### src/rtl/thumb_inst_aligner.sv
// Thumb halfword aligner: splits 32-bit fetch words into a 4-entry halfword queue,
// detects 16/32-bit encodings and issues one instruction per handshake with its PC.
module thumb_inst_aligner #(
  parameter int unsigned QDEPTH = 4
) (
  input  logic        clk,
  input  logic        rst_n,
  input  logic        fetch_valid,
  output logic        fetch_ready,
  input  logic [31:0] fetch_data,
  input  logic        flush,
  input  logic [31:0] flush_pc,
  output logic        dec_valid,
  input  logic        dec_ready,
  output logic [31:0] dec_inst,
  output logic        dec_is32,
  output logic [31:0] dec_pc
);

  localparam int unsigned HW_W  = 16;
  localparam int unsigned PTR_W = 2;
  localparam int unsigned CNT_W = 3;

  logic [HW_W-1:0]  queue [QDEPTH];
  logic [PTR_W-1:0] head;
  logic [CNT_W-1:0] hw_cnt;
  logic             skip;
  logic [31:0]      pc;

  logic [HW_W-1:0]  head_hw;
  logic [HW_W-1:0]  second_hw;
  logic             head_is32;
  logic             push_en;
  logic             pop_en;
  logic [CNT_W-1:0] push_n;
  logic [CNT_W-1:0] pop_n;
  logic [PTR_W-1:0] tail;

  // Decode view of the queue head and the handshake qualifiers
  always_comb begin
    head_hw     = queue[head];
    second_hw   = queue[head + PTR_W'(1)];
    head_is32   = (head_hw[15:13] == 3'b111) && (head_hw[12:11] != 2'b00);
    fetch_ready = (hw_cnt <= CNT_W'(2)) && !flush;
    dec_valid   = !flush && (((hw_cnt >= CNT_W'(1)) && !head_is32) ||
                             (hw_cnt >= CNT_W'(2)));
    push_en     = fetch_valid && fetch_ready;
    pop_en      = dec_valid && dec_ready;
    push_n      = '0;
    if (push_en) begin
      push_n = skip ? CNT_W'(1) : CNT_W'(2);
    end
    pop_n       = '0;
    if (pop_en) begin
      pop_n = head_is32 ? CNT_W'(2) : CNT_W'(1);
    end
    tail        = head + hw_cnt[PTR_W-1:0];
  end

  // Instruction output in the decoder's format; zero unless issuing
  always_comb begin
    dec_inst = '0;
    dec_is32 = 1'b0;
    if (dec_valid) begin
      dec_is32 = head_is32;
      dec_inst = head_is32 ? {head_hw, second_hw} : {head_hw, 16'h0000};
    end
    dec_pc = pc;
  end

  // Queue, pointer, count and PC state; flush overrides any handshake
  always_ff @(posedge clk or negedge rst_n) begin
    if (!rst_n) begin
      for (int i = 0; i < int'(QDEPTH); i++) begin
        queue[i] <= '0;
      end
      head   <= '0;
      hw_cnt <= '0;
      skip   <= 1'b0;
      pc     <= '0;
    end else if (flush) begin
      head   <= '0;
      hw_cnt <= '0;
      skip   <= flush_pc[1];
      pc     <= {flush_pc[31:1], 1'b0};
    end else begin
      // Free slots start at tail; pop reads pre-push contents so they never overlap
      if (push_en) begin
        if (skip) begin
          queue[tail] <= fetch_data[31:16];
          skip        <= 1'b0;
        end else begin
          queue[tail]               <= fetch_data[15:0];
          queue[tail + PTR_W'(1)]   <= fetch_data[31:16];
        end
      end
      head   <= head + pop_n[PTR_W-1:0];
      hw_cnt <= hw_cnt + push_n - pop_n;
      if (pop_en) begin
        pc <= pc + (head_is32 ? 32'd4 : 32'd2);
      end
    end
  end

endmodule

### config.mk
export PLATFORM = ihp-sg13g2
export DESIGN_NAME = thumb_inst_aligner
export DESIGN_NICKNAME = d
export VERILOG_FILES = /design/src/rtl/thumb_inst_aligner.sv
export SDC_FILE = /design/constraint.sdc
export NUM_CORES = 1
export LEC_CHECK = 0
export BUFFER_PORTS_ARGS = -buffer_cell sg13g2_buf_4
export CORE_MARGIN = 24
export CORE_UTILIZATION = 55
export DETAILED_ROUTE_END_ITERATION = 10
export PLACE_DENSITY = 0.8
export SETUP_SLACK_MARGIN = 0.1
export SLEW_MARGIN = 25
export SYNTH_ARGS = -nofsm -noshare
export SYNTH_HDL_FRONTEND = slang
export SYNTH_SLANG_ARGS = --single-unit
export TNS_END_PERCENT = 30
### constraint.sdc
create_clock -name clk -period 2.2 [get_ports clk]
set_input_delay 0.11 -clock clk [delete_from_list [all_inputs] [get_ports clk]]
set_output_delay 0.11 -clock clk [all_outputs]
set_load 0.01 [all_outputs]
==> qor.yml, run 1 <==
pin_count: 136
ys_seq_area_share_pct: 42.5
setup_tns_ns: 0
drc: 0
fin_area_sq_um: 14900
overflow: 0
r2r-start: "head[0]"
syn2layout_area_growth_pct: 28.3
finalCriticalPeriod_ns: 1.94
path_clk_slew_ns: 0.03
drv_fanout: 1
skew_ns: 0.00691
critPathKind: "register to output port"
setup_viol_count_final: 0
cts_root_buffer: "buf_8"
placed_area_sq_um: 13600
finalHoldViolCount: 0
portBuffers: 133
drt_iter0_markers: 583
yosysUniqueCellTypes: 34
syn_avg_cell_area_sq_um: 16.5
fmax_mhz: 515
crit_top_cell: "buf_1"
power.total_w: 0.00725
grt_pass1_vias: 6541
cts_tree: "done"
place_ws_ns: 0.233
critPathArrivalTime_ns: 1.83
min_path_type: "input pin to register"
syn-num-nets: 774
ys.flop_type: "dfrbpq_1"
gp_congestion: 0.539
fp-row-count: 37
powerDensity_nw_per_um2: 485
routedWlPerCell_microns: 32.2
h-tree-depth: 4
clock_latency_ns: 0.30
hold_start: "flush_pc[2]"
max_slew_margin_pct: 83.5
crit_path_start_kind: "register"
initial_core_util_pct: 57.3
power_leakage_nw: 464
setup_ws_ns: 0.260
worst_pin_slew_ns: 0.414
hpwl_microns: 22300
ff2ff_path_depth: 9
nets: 986
final.fill_count: 871
dr_total_vias: 6424
crit_start: "head[1]"
postSynthCellCount: 705
slew_viol_final: 0
cp-end-kind: "output port"
cts_inserted_buffers: 17
violations: "max-fanout violations"
required_ns: 2.09
synth-seq-cells: 101
max_cap_violations: 0
netlist_top_cells_count: "101 x dfrbpq_1, 88 x nor2_1, 73 x a21oi_1, 67 x a22oi_1, 41 x nor2b_1"
drive_gt1_share_pct: 19.2
max_stage_delay_ns: 0.36
via_per_inst: 6.94
gr-usage-all-layers_pct: 10.6
synth_top_area_share_pct: 42.5
worstPathCellList: "buf_2 -> buf_1 -> buf_1 -> mux4_1 -> nor2b_1 -> buf_4"
synth_top_area_cell: "dfrbpq_1"
finalCritPeriodShare_pct: 88.2
rsz0062_at_grt: "no"
ys_top_cells_by_area: "dfrbpq_1 42%, mux4_1 10%, a22oi_1 6.2%"
cp_slowest_cell: "buf_1"
yosysMostFrequentCell: "dfrbpq_1"
hold_depth: 3
grt_pass1_wl_microns: 45700
final_util_pct: 73.5
routed_wirelength_microns: 29900
vdd_drop_max_mv: 6.12
clk_path_buf_depth: 2
tap_cells: 0
status: "finished with violations"
netlist_area_sq_um: 11600
dr.pass1.iters: 5
fp.coreArea_sq_um: 20300
grt_max_degree: 17
cp_max_fo: 8
fp.dieH_microns: 194
die_w_microns: 194
yosysWarnings: 1
die_area_sq_um: 37500
diodes: 0
antenna_found_initial: 0
cts_num_sinks: 101
ant_nets: 0
[path summary, 6_finish.rpt]
kind                               end  slack [ns]
max                        dec_inst[0]        0.26
min                          dec_pc[2]        0.02
max reg2reg                 dec_pc[10]        0.35
min reg2reg                  queue[22]        0.32
max in group asynchronous   dec_pc[25]        1.45
min in group asynchronous    queue[55]        0.03
[sequential cells by signal, summed over array words and instances, names as in the netlist]
name	count
hw_cnt	3
head	2
dec_pc	31
queue	64
skip	1
[report_power, final]
part	internal (W)	switching [W]
combinational	0.000935	0.000944
clock	0.00110	0.000577
sequential	0.00333	0.000361
[what timing repair did]
item | CTS | global route
endpoints found under the setup margin | 27 | 27
hold buffers | 29 | 0
endpoints found under the hold margin | 31 | 0
gates resized for setup | 2 | 5
setup buffers | 0 | 3
[cell type report]
class / count / area [sq um] / share of cell area, %
inverters: 20 / 109 / 0.728
clock buffers: 17 / 749 / 5.01
multi-input cells: 522 / 5950 / 39.8
clock inverters: 11 / 59.9 / 0.401
repair buffers: 254 / 3120 / 20.9
tie cells: 1 / 7.26 / 0.0486
flip-flops and latches: 101 / 4950 / 33.1
[logic make-up (layout without fill, tap and decap cells)]
logic type	Yosys count	count (layout)	synth area share (%)
compound gates	184	184	15.9
xor+xnor	25	25	3.12
buf+inv	81	302	6.40
flops	101	101	42.5
mux	37	37	11.2
other cells	1	1	0.0623
simple gates	276	276	20.7
[worst max-delay path: cells and delay by family (launching register included)]
family	cells	cell delay, ns
buffers and inverters	4	0.91
DFF	1	0.26
and+or+nand+nor	1	0.12
muxes	1	0.24
[metal layers]
layer / share of wire (%) / vias to the layer above / wire length (microns) / track usage [%]
Metal5: 0.030 / - / 9 / 0
Metal2: 51 / 3059 / 15100 / 26.6
Metal3: 44 / 268 / 13200 / 16.6
Metal1: - / 3094 / - / -
Metal4: 5.1 / 3 / 1520 / 0.578
[placed cells by master (no fill, tap or decap), drive strengths merged, types with 5 or more instances in the layout]
| cell | n |
|---|---|
| and3 | 5 |
| nor3 | 16 |
| nand4 | 7 |
| buf | 242 |
| nand2 | 40 |
| nor4 | 21 |
| a22oi | 67 |
| and2 | 18 |
| mux2 | 5 |
| nand2b | 6 |
| a21oi | 77 |
| nand3 | 21 |
| dfrbpq | 101 |
| dlygate4sd3 | 29 |
| mux4 | 32 |
| nor2b | 41 |
| inv | 31 |
| o21ai | 30 |
| a221oi | 6 |
| nor2 | 90 |
| xnor2 | 23 |
[stage by stage]
| step | hold WS, ns | std cells |
|---|---|---|
| after floorplan | 0.207 | 705 |
| after global placement | 0.275 | 866 |
| after CTS | 0.00452 | 923 |
| after global routing | 0.0137 | 926 |
| after detailed placement | 0.278 | 866 |
| final | 0.0213 | 926 |
Power figures use the tool's default switching activity.
==> run 2: changes to the inputs <==
--- a/config.mk
+++ b/config.mk
@@ -10,6 +10,7 @@
 export CORE_UTILIZATION = 55
 export DETAILED_ROUTE_END_ITERATION = 10
 export PLACE_DENSITY = 0.8
+export RECOVER_POWER = 100
 export SETUP_SLACK_MARGIN = 0.1
 export SLEW_MARGIN = 25
 export SYNTH_ARGS = -nofsm -noshare
==> run 2 against run 1 <==
Effect of this change:
- the flow still finishes with violations (max-fanout violations)
- power is 1.1% lower
- largest power group unchanged
- die area is the same
- sequential power about the same
- combinational power fell by 4%
==> qor.yml, run 2 (synthesized netlist as in run 1, its figures left out) <==
setup_tns_ns: 0  # unchanged
setup_ws_ns: 0.196  # was 0.260 ns
setup_viol_count_final: 0  # unchanged
powerDensity_nw_per_um2: 489  # was 485 nW/um^2
cts_inserted_buffers: 17  # unchanged
fp-row-count: 37  # unchanged
drive_gt1_share_pct: 12.3  # was 19.2%
initial_core_util_pct: 57.3  # unchanged
crit_path_start_kind: "register"  # unchanged
drc: 0  # unchanged
max_slew_margin_pct: 82.3  # was 83.5%
drt_iter0_markers: 527  # was 583
slew_viol_final: 0  # unchanged
gr-usage-all-layers_pct: 10.6  # unchanged
fin_cells: 926  # unchanged
h-tree-depth: 4  # unchanged
fp.dieH_microns: 194  # unchanged
clk_path_buf_depth: 2  # unchanged
via_per_inst: 6.94  # about the same
portBuffers: 133  # unchanged
r2r-start: "head[1]"  # was head[0]
finalCriticalPeriod_ns: 2.00  # was 1.94 ns
cts_root_buffer: "buf_8"  # unchanged
syn2layout_area_growth_pct: 25.9  # was 28.3%
critPathArrivalTime_ns: 1.89  # was 1.83 ns
place_ws_ns: 0.233  # unchanged
routedWlPerCell_microns: 32.2  # about the same
cts_num_sinks: 101  # unchanged
die_area_sq_um: 37500  # unchanged
ant_nets: 0  # unchanged
wl_metal4_microns: 1820  # was 1520 microns
routed.top_layer: "Metal5"  # unchanged
fmax_mhz: 499  # was 515 MHz
r2r_setup_slack_ns: 0.20  # was 0.35 ns
fp.coreArea_sq_um: 20300  # unchanged
routed_wirelength_microns: 29800  # was 29900 microns
cts_tree: "done"  # unchanged
drv_fanout: 1  # unchanged
hold_start: "flush_pc[2]"  # unchanged
cp_max_fo: 8  # unchanged
worst_pin_slew_ns: 0.443  # was 0.414 ns
violations: "max-fanout violations"  # unchanged
diodes: 0  # unchanged
dr.pass1.iters: 5  # unchanged
power_leakage_nw: 467  # was 464 nW
finalHoldViolCount: 0  # unchanged
tap_cells: 0  # unchanged
antenna_found_initial: 0  # unchanged
grt_max_degree: 17  # unchanged
dp_cells: 866  # unchanged
r2r_end: "dec_pc[10]"  # unchanged
wl_metal2_microns: 14800  # was 15100 microns
layout_commonest_cell: "buf_1"  # was buf_4
nets: 986  # unchanged
largest_register_ffs: 64  # unchanged
ff2ff_path_depth: 9  # unchanged
hold_ws_ns: 0.0281  # was 0.0213 ns
die_w_microns: 194  # unchanged
grt_pass1_vias: 6541  # unchanged
final_util_pct: 72.1  # was 73.5%
status: "finished with violations"  # unchanged
clock_latency_ns: 0.30  # about the same
skew_ns: 0.00633  # was 0.00691 ns
min_to: "dec_pc[2]"  # unchanged
grt_pass1_wl_microns: 45700  # unchanged
critPathKind: "register to output port"  # unchanged
min_path_type: "input pin to register"  # unchanged
overflow: 0  # unchanged
dr_total_vias: 6425  # was 6424
layout_common_cells: "118 x buf_1, 99 x dfrbpq_1, 88 x nor2_1"  # was 134 x buf_4, 99 x dfrbpq_1, 88 x nor2_1
max_flop_register: "queue"  # unchanged
path_clk_slew_ns: 0.03  # about the same
vdd_drop_max_mv: 5.87  # was 6.12 mV
gp_congestion: 0.539  # unchanged
required_ns: 2.09  # about the same
hold_depth: 3  # unchanged
rsz0062_at_grt: "no"  # unchanged
cp-end-kind: "output port"  # unchanged
finalCritPeriodShare_pct: 91.1  # was 88.2%
pin_count: 136  # unchanged
hpwl_microns: 22300  # unchanged
dr_wl_metal3_microns: 13100  # was 13200 microns
max_cap_violations: 0  # unchanged
## run 2: stage by stage
step | instance area [sq um] | total power, W
after CTS | 14900 | 0.00720
after global placement | 13600 | 0.00536
after global routing | 14700 | 0.00746
after floorplan | 11600 | 0.00486
after detailed placement | 13600 | 0.00546
final | 14700 | 0.00717
## run 2: what timing repair did
action,CTS,global route
setup buffers,0,3
setup endpoints to repair,27,27
resized for setup,2,5
pin swaps,0,0
hold buffers,29,0
hold endpoints to repair,31,0
## run 2: area by class of cell
cell class	instances	area, sq um
inverters	20	109
repair buffers	254	2860
fillers	908	5680
flip-flops and latches	101	4950
tie cells	1	7.26
clock buffers	17	749
clock inverters	11	59.9
multi-input cells	522	5930
## run 2: per-layer routing
metal / vias to the layer above / GRT usage [%]
Metal1: 3095 / -
Metal2: 3029 / 26.6
Metal3: 295 / 16.6
Metal4: 6 / 0.578
Metal5: - / 0
## run 2: worst max-delay path, stage by stage, from the launching register on
cell and delay, ns:
dfrbpq_2 0.25, buf_1 0.18, buf_1 0.30, buf_1 0.36, mux4_1 0.24, nor2b_1 0.13
buf_4 0.13
## run 2: how the worst max path moves through the flow
stage	startpoint	end	slack, ns	cells after the start
floorplan	head[0]	dec_pc[29]	0.78	7
global placement	head[0]	queue[54]	0.31	9
detailed placement	head[0]	dec_pc[10]	0.23	9
CTS	head[0]	dec_inst[26]	0.1	9
global route	head[1]	dec_inst[0]	0.07	6
finish	head[1]	dec_inst[0]	0.20	6
## run 2: power breakdown
group / internal (W) / switching, W / total, W
clock network: 0.00110 / 0.000573 / 0.00168
registers: 0.00333 / 0.000355 / 0.00368
logic: 0.000877 / 0.000932 / 0.00181
total: 0.00531 / 0.00186 / 0.00717
==> run 3: changes to the inputs <==
--- a/config.mk
+++ b/config.mk
@@ -7,12 +7,11 @@
 export LEC_CHECK = 0
 export BUFFER_PORTS_ARGS = -buffer_cell sg13g2_buf_4
 export CORE_MARGIN = 24
-export CORE_UTILIZATION = 55
+export CORE_UTILIZATION = 50
 export DETAILED_ROUTE_END_ITERATION = 10
-export PLACE_DENSITY = 0.8
+export PLACE_DENSITY = 0.74
 export RECOVER_POWER = 100
 export SETUP_SLACK_MARGIN = 0.1
-export SLEW_MARGIN = 25
 export SYNTH_ARGS = -nofsm -noshare
 export SYNTH_HDL_FRONTEND = slang
 export SYNTH_SLANG_ARGS = --single-unit
==> run 3 against run 2 <==
Effect of this change:
- worst setup slack worse by 0.043 ns
- critical path type unchanged
- final area increased by 0.61%
- power decreased by 0.64%
- register-to-register slack improved by 0.15 ns
- clock skew up 0.022 ns
- routed wire length decreased by 2.5%
- clock power is essentially flat
- sequential power is essentially flat
- critical path depth is the same
- combinational power is essentially flat
- the flow still finishes with violations (max-fanout violations)
==> qor.yml, run 3 (synthesized netlist as in run 1, its figures left out) <==
clk_path_buf_depth: 2  # unchanged
syn2layout_area_growth_pct: 26.6  # was 25.9%
nets: 993  # was 986
status: "finished with violations"  # unchanged
max_stage_delay_ns: 0.33  # was 0.36 ns
dr_total_vias: 6303  # was 6425
finalCritPeriodShare_pct: 93.1  # was 91.1%
critPathArrivalTime_ns: 1.94  # was 1.89 ns
hold_ws_ns: 0.0276  # was 0.0281 ns
diodes: 0  # unchanged
grt_pass1_vias: 6421  # was 6541
min_path_type: "input pin to register"  # unchanged
max_slew_margin_pct: 78.7  # was 82.3%
cts_num_sinks: 101  # unchanged
fp.coreArea_sq_um: 22400  # was 20300 sq um
rsz0062_at_grt: "no"  # unchanged
cp_max_fo: 8  # unchanged
initial_core_util_pct: 51.9  # was 57.3%
gp_congestion: 0.564  # was 0.539
fp.dieH_microns: 201  # was 194 microns
overflow: 0  # unchanged
crit_path_start_kind: "register"  # unchanged
finalCriticalPeriod_ns: 2.05  # was 2.00 ns
gr-usage-all-layers_pct: 9.64  # was 10.6%
violations: "max-fanout violations"  # unchanged
path_clk_slew_ns: 0.03  # about the same
final_util_pct: 65.8  # was 72.1%
drc: 0  # unchanged
cp_slowest_cell: "buf_1"  # unchanged
tap_cells: 0  # unchanged
finalHoldViolCount: 0  # unchanged
worstPathBufferInverterCount: 4  # unchanged
layout_commonest_cell: "buf_1"  # unchanged
hpwl_microns: 22200  # was 22300 microns
drive_gt1_share_pct: 10.7  # was 12.3%
pin_count: 136  # unchanged
crit_top_cell: "buf_1"  # unchanged
fmax_mhz: 488  # was 499 MHz
vdd_drop_max_mv: 5.95  # was 5.87 mV
drv_fanout: 1  # unchanged
slew_viol_final: 0  # unchanged
die_area_sq_um: 40300  # was 37500 sq um
cts_root_buffer: "buf_8"  # unchanged
drt_iter0_markers: 465  # was 527
power_leakage_nw: 588  # was 467 nW
power.total_w: 0.00712  # was 0.00717 W
cpLargestDelayFamily: "buffers and inverters"  # unchanged
clock_latency_ns: 0.32  # was 0.30 ns
critPathKind: "register to output port"  # unchanged
worstPathCellList: "buf_1 -> buf_1 -> buf_1 -> mux4_1 -> and2_1 -> dlygate4sd1_1"  # was buf_1 -> buf_1 -> buf_1 -> mux4_1 -> nor2b_1 -> buf_4
fp-row-count: 39  # was 37
grt_pass1_wl_microns: 44400  # was 45700 microns
skew_ns: 0.0287  # was 0.00633 ns
dr.pass1.iters: 5  # unchanged
fin_cells: 933  # was 926
h-tree-depth: 4  # unchanged
cts_inserted_buffers: 17  # unchanged
grt_max_degree: 17  # unchanged
max_flop_register: "queue"  # unchanged
via_per_inst: 6.76  # was 6.94
max_cap_violations: 0  # unchanged
portBuffers: 133  # unchanged
layout_common_cells: "124 x buf_1, 100 x dfrbpq_1, 90 x nor2_1"  # was 118 x buf_1, 99 x dfrbpq_1, 88 x nor2_1
powerDensity_nw_per_um2: 483  # was 489 nW/um^2
die_w_microns: 201  # was 194 microns
antenna_found_initial: 0  # unchanged
required_ns: 2.09  # about the same
worst_pin_slew_ns: 0.533  # was 0.443 ns
dp_cells: 865  # was 866
setup_tns_ns: 0  # unchanged
routedWlPerCell_microns: 31.1  # was 32.2 microns
largest_register_ffs: 64  # unchanged
routed_wirelength_microns: 29000  # was 29800 microns
ant_nets: 0  # unchanged
setup_viol_count_final: 0  # unchanged
cts_tree: "done"  # unchanged
cp-end-kind: "output port"  # unchanged
==> run 3: cell count changes in the layout (fill, tap and decap cells not counted), moves of 2 or more <==
cell           previous run  this run
buf_2                     6         2
dlygate4sd2_1            13         8
buf_4                    81        74
nor2_2                    2         0
dlygate4sd3_1            29        36
dlygate4sd1_1             6        15
nor2_1                   88        90
buf_1                   118       124
==> run 3: final timing paths <==
| kind | start | end | slack (ns) | cells past startpoint |
|---|---|---|---|---|
| min in group asynchronous | rst_n | queue[36] | 0.52 | 2 |
| worst min register to register | queue[50] | queue[50] | 0.32 | 2 |
| worst min-delay path | fetch_data[22] | queue[38] | 0.03 | 3 |
| worst max-delay path | head[0] | dec_inst[20] | 0.15 | 6 |
| worst max register to register | hw_cnt[0] | queue[27] | 0.35 | 8 |
| max in group asynchronous | rst_n | dec_pc[5] | 0.95 | 5 |
==> run 3: metal layers <==
layer	wire length, microns	track usage (%)	share of wire (%)	vias to the layer above
Metal5	2	0	0.0069	-
Metal2	14900	23.6	51	3000
Metal3	13200	15.5	45	193
Metal4	991	0.289	3.4	2
Metal1	-	-	-	3108
==> run 3: layout make-up <==
type / count / area [sq um]
clock buffers: 17 / 749
clock inverters: 11 / 59.9
flip-flops and latches: 101 / 4950
inverters: 20 / 109
fillers: 1094 / 7680
multi-input cells: 522 / 5910
tie cells: 1 / 7.26
repair buffers: 261 / 2960
==> run 3: power by group <==
part / switching [W] / total (W) / internal [W]
registers: 0.000350 / 0.00368 / 0.00333
clock network: 0.000564 / 0.00167 / 0.00111
logic: 0.000894 / 0.00178 / 0.000884
==> run 3: timing repair <==
| action | 4_1_cts | 5_1_grt |
|---|---|---|
| hold buffers | 30 | 6 |
| setup endpoints to repair | 8 | 28 |
| gates resized for setup | 1 | 7 |
| pin swaps | 0 | 1 |
| setup buffers | 0 | 4 |
| hold endpoints to repair | 30 | 9 |
==> run 3: worst register-to-register path, stage delays in order, from the launching register on <==
cell	delay (ns)
dfrbpq_1	0.25
buf_1	0.20
xnor2_1	0.16
nor3_2	0.26
inv_1	0.10
a21oi_1	0.31
buf_1	0.25
nor2_1	0.07
a21oi_1	0.09
==> run 3: metrics by stage <==
stage	setup slack [ns]	area, sq um
5_1_grt	0.0723	14800
3_5_place_dp	0.372	13600
2_1_floorplan	0.784	11600
6_report	0.152	14800
4_1_cts	0.129	14900
3_3_place_gp	0.410	13600
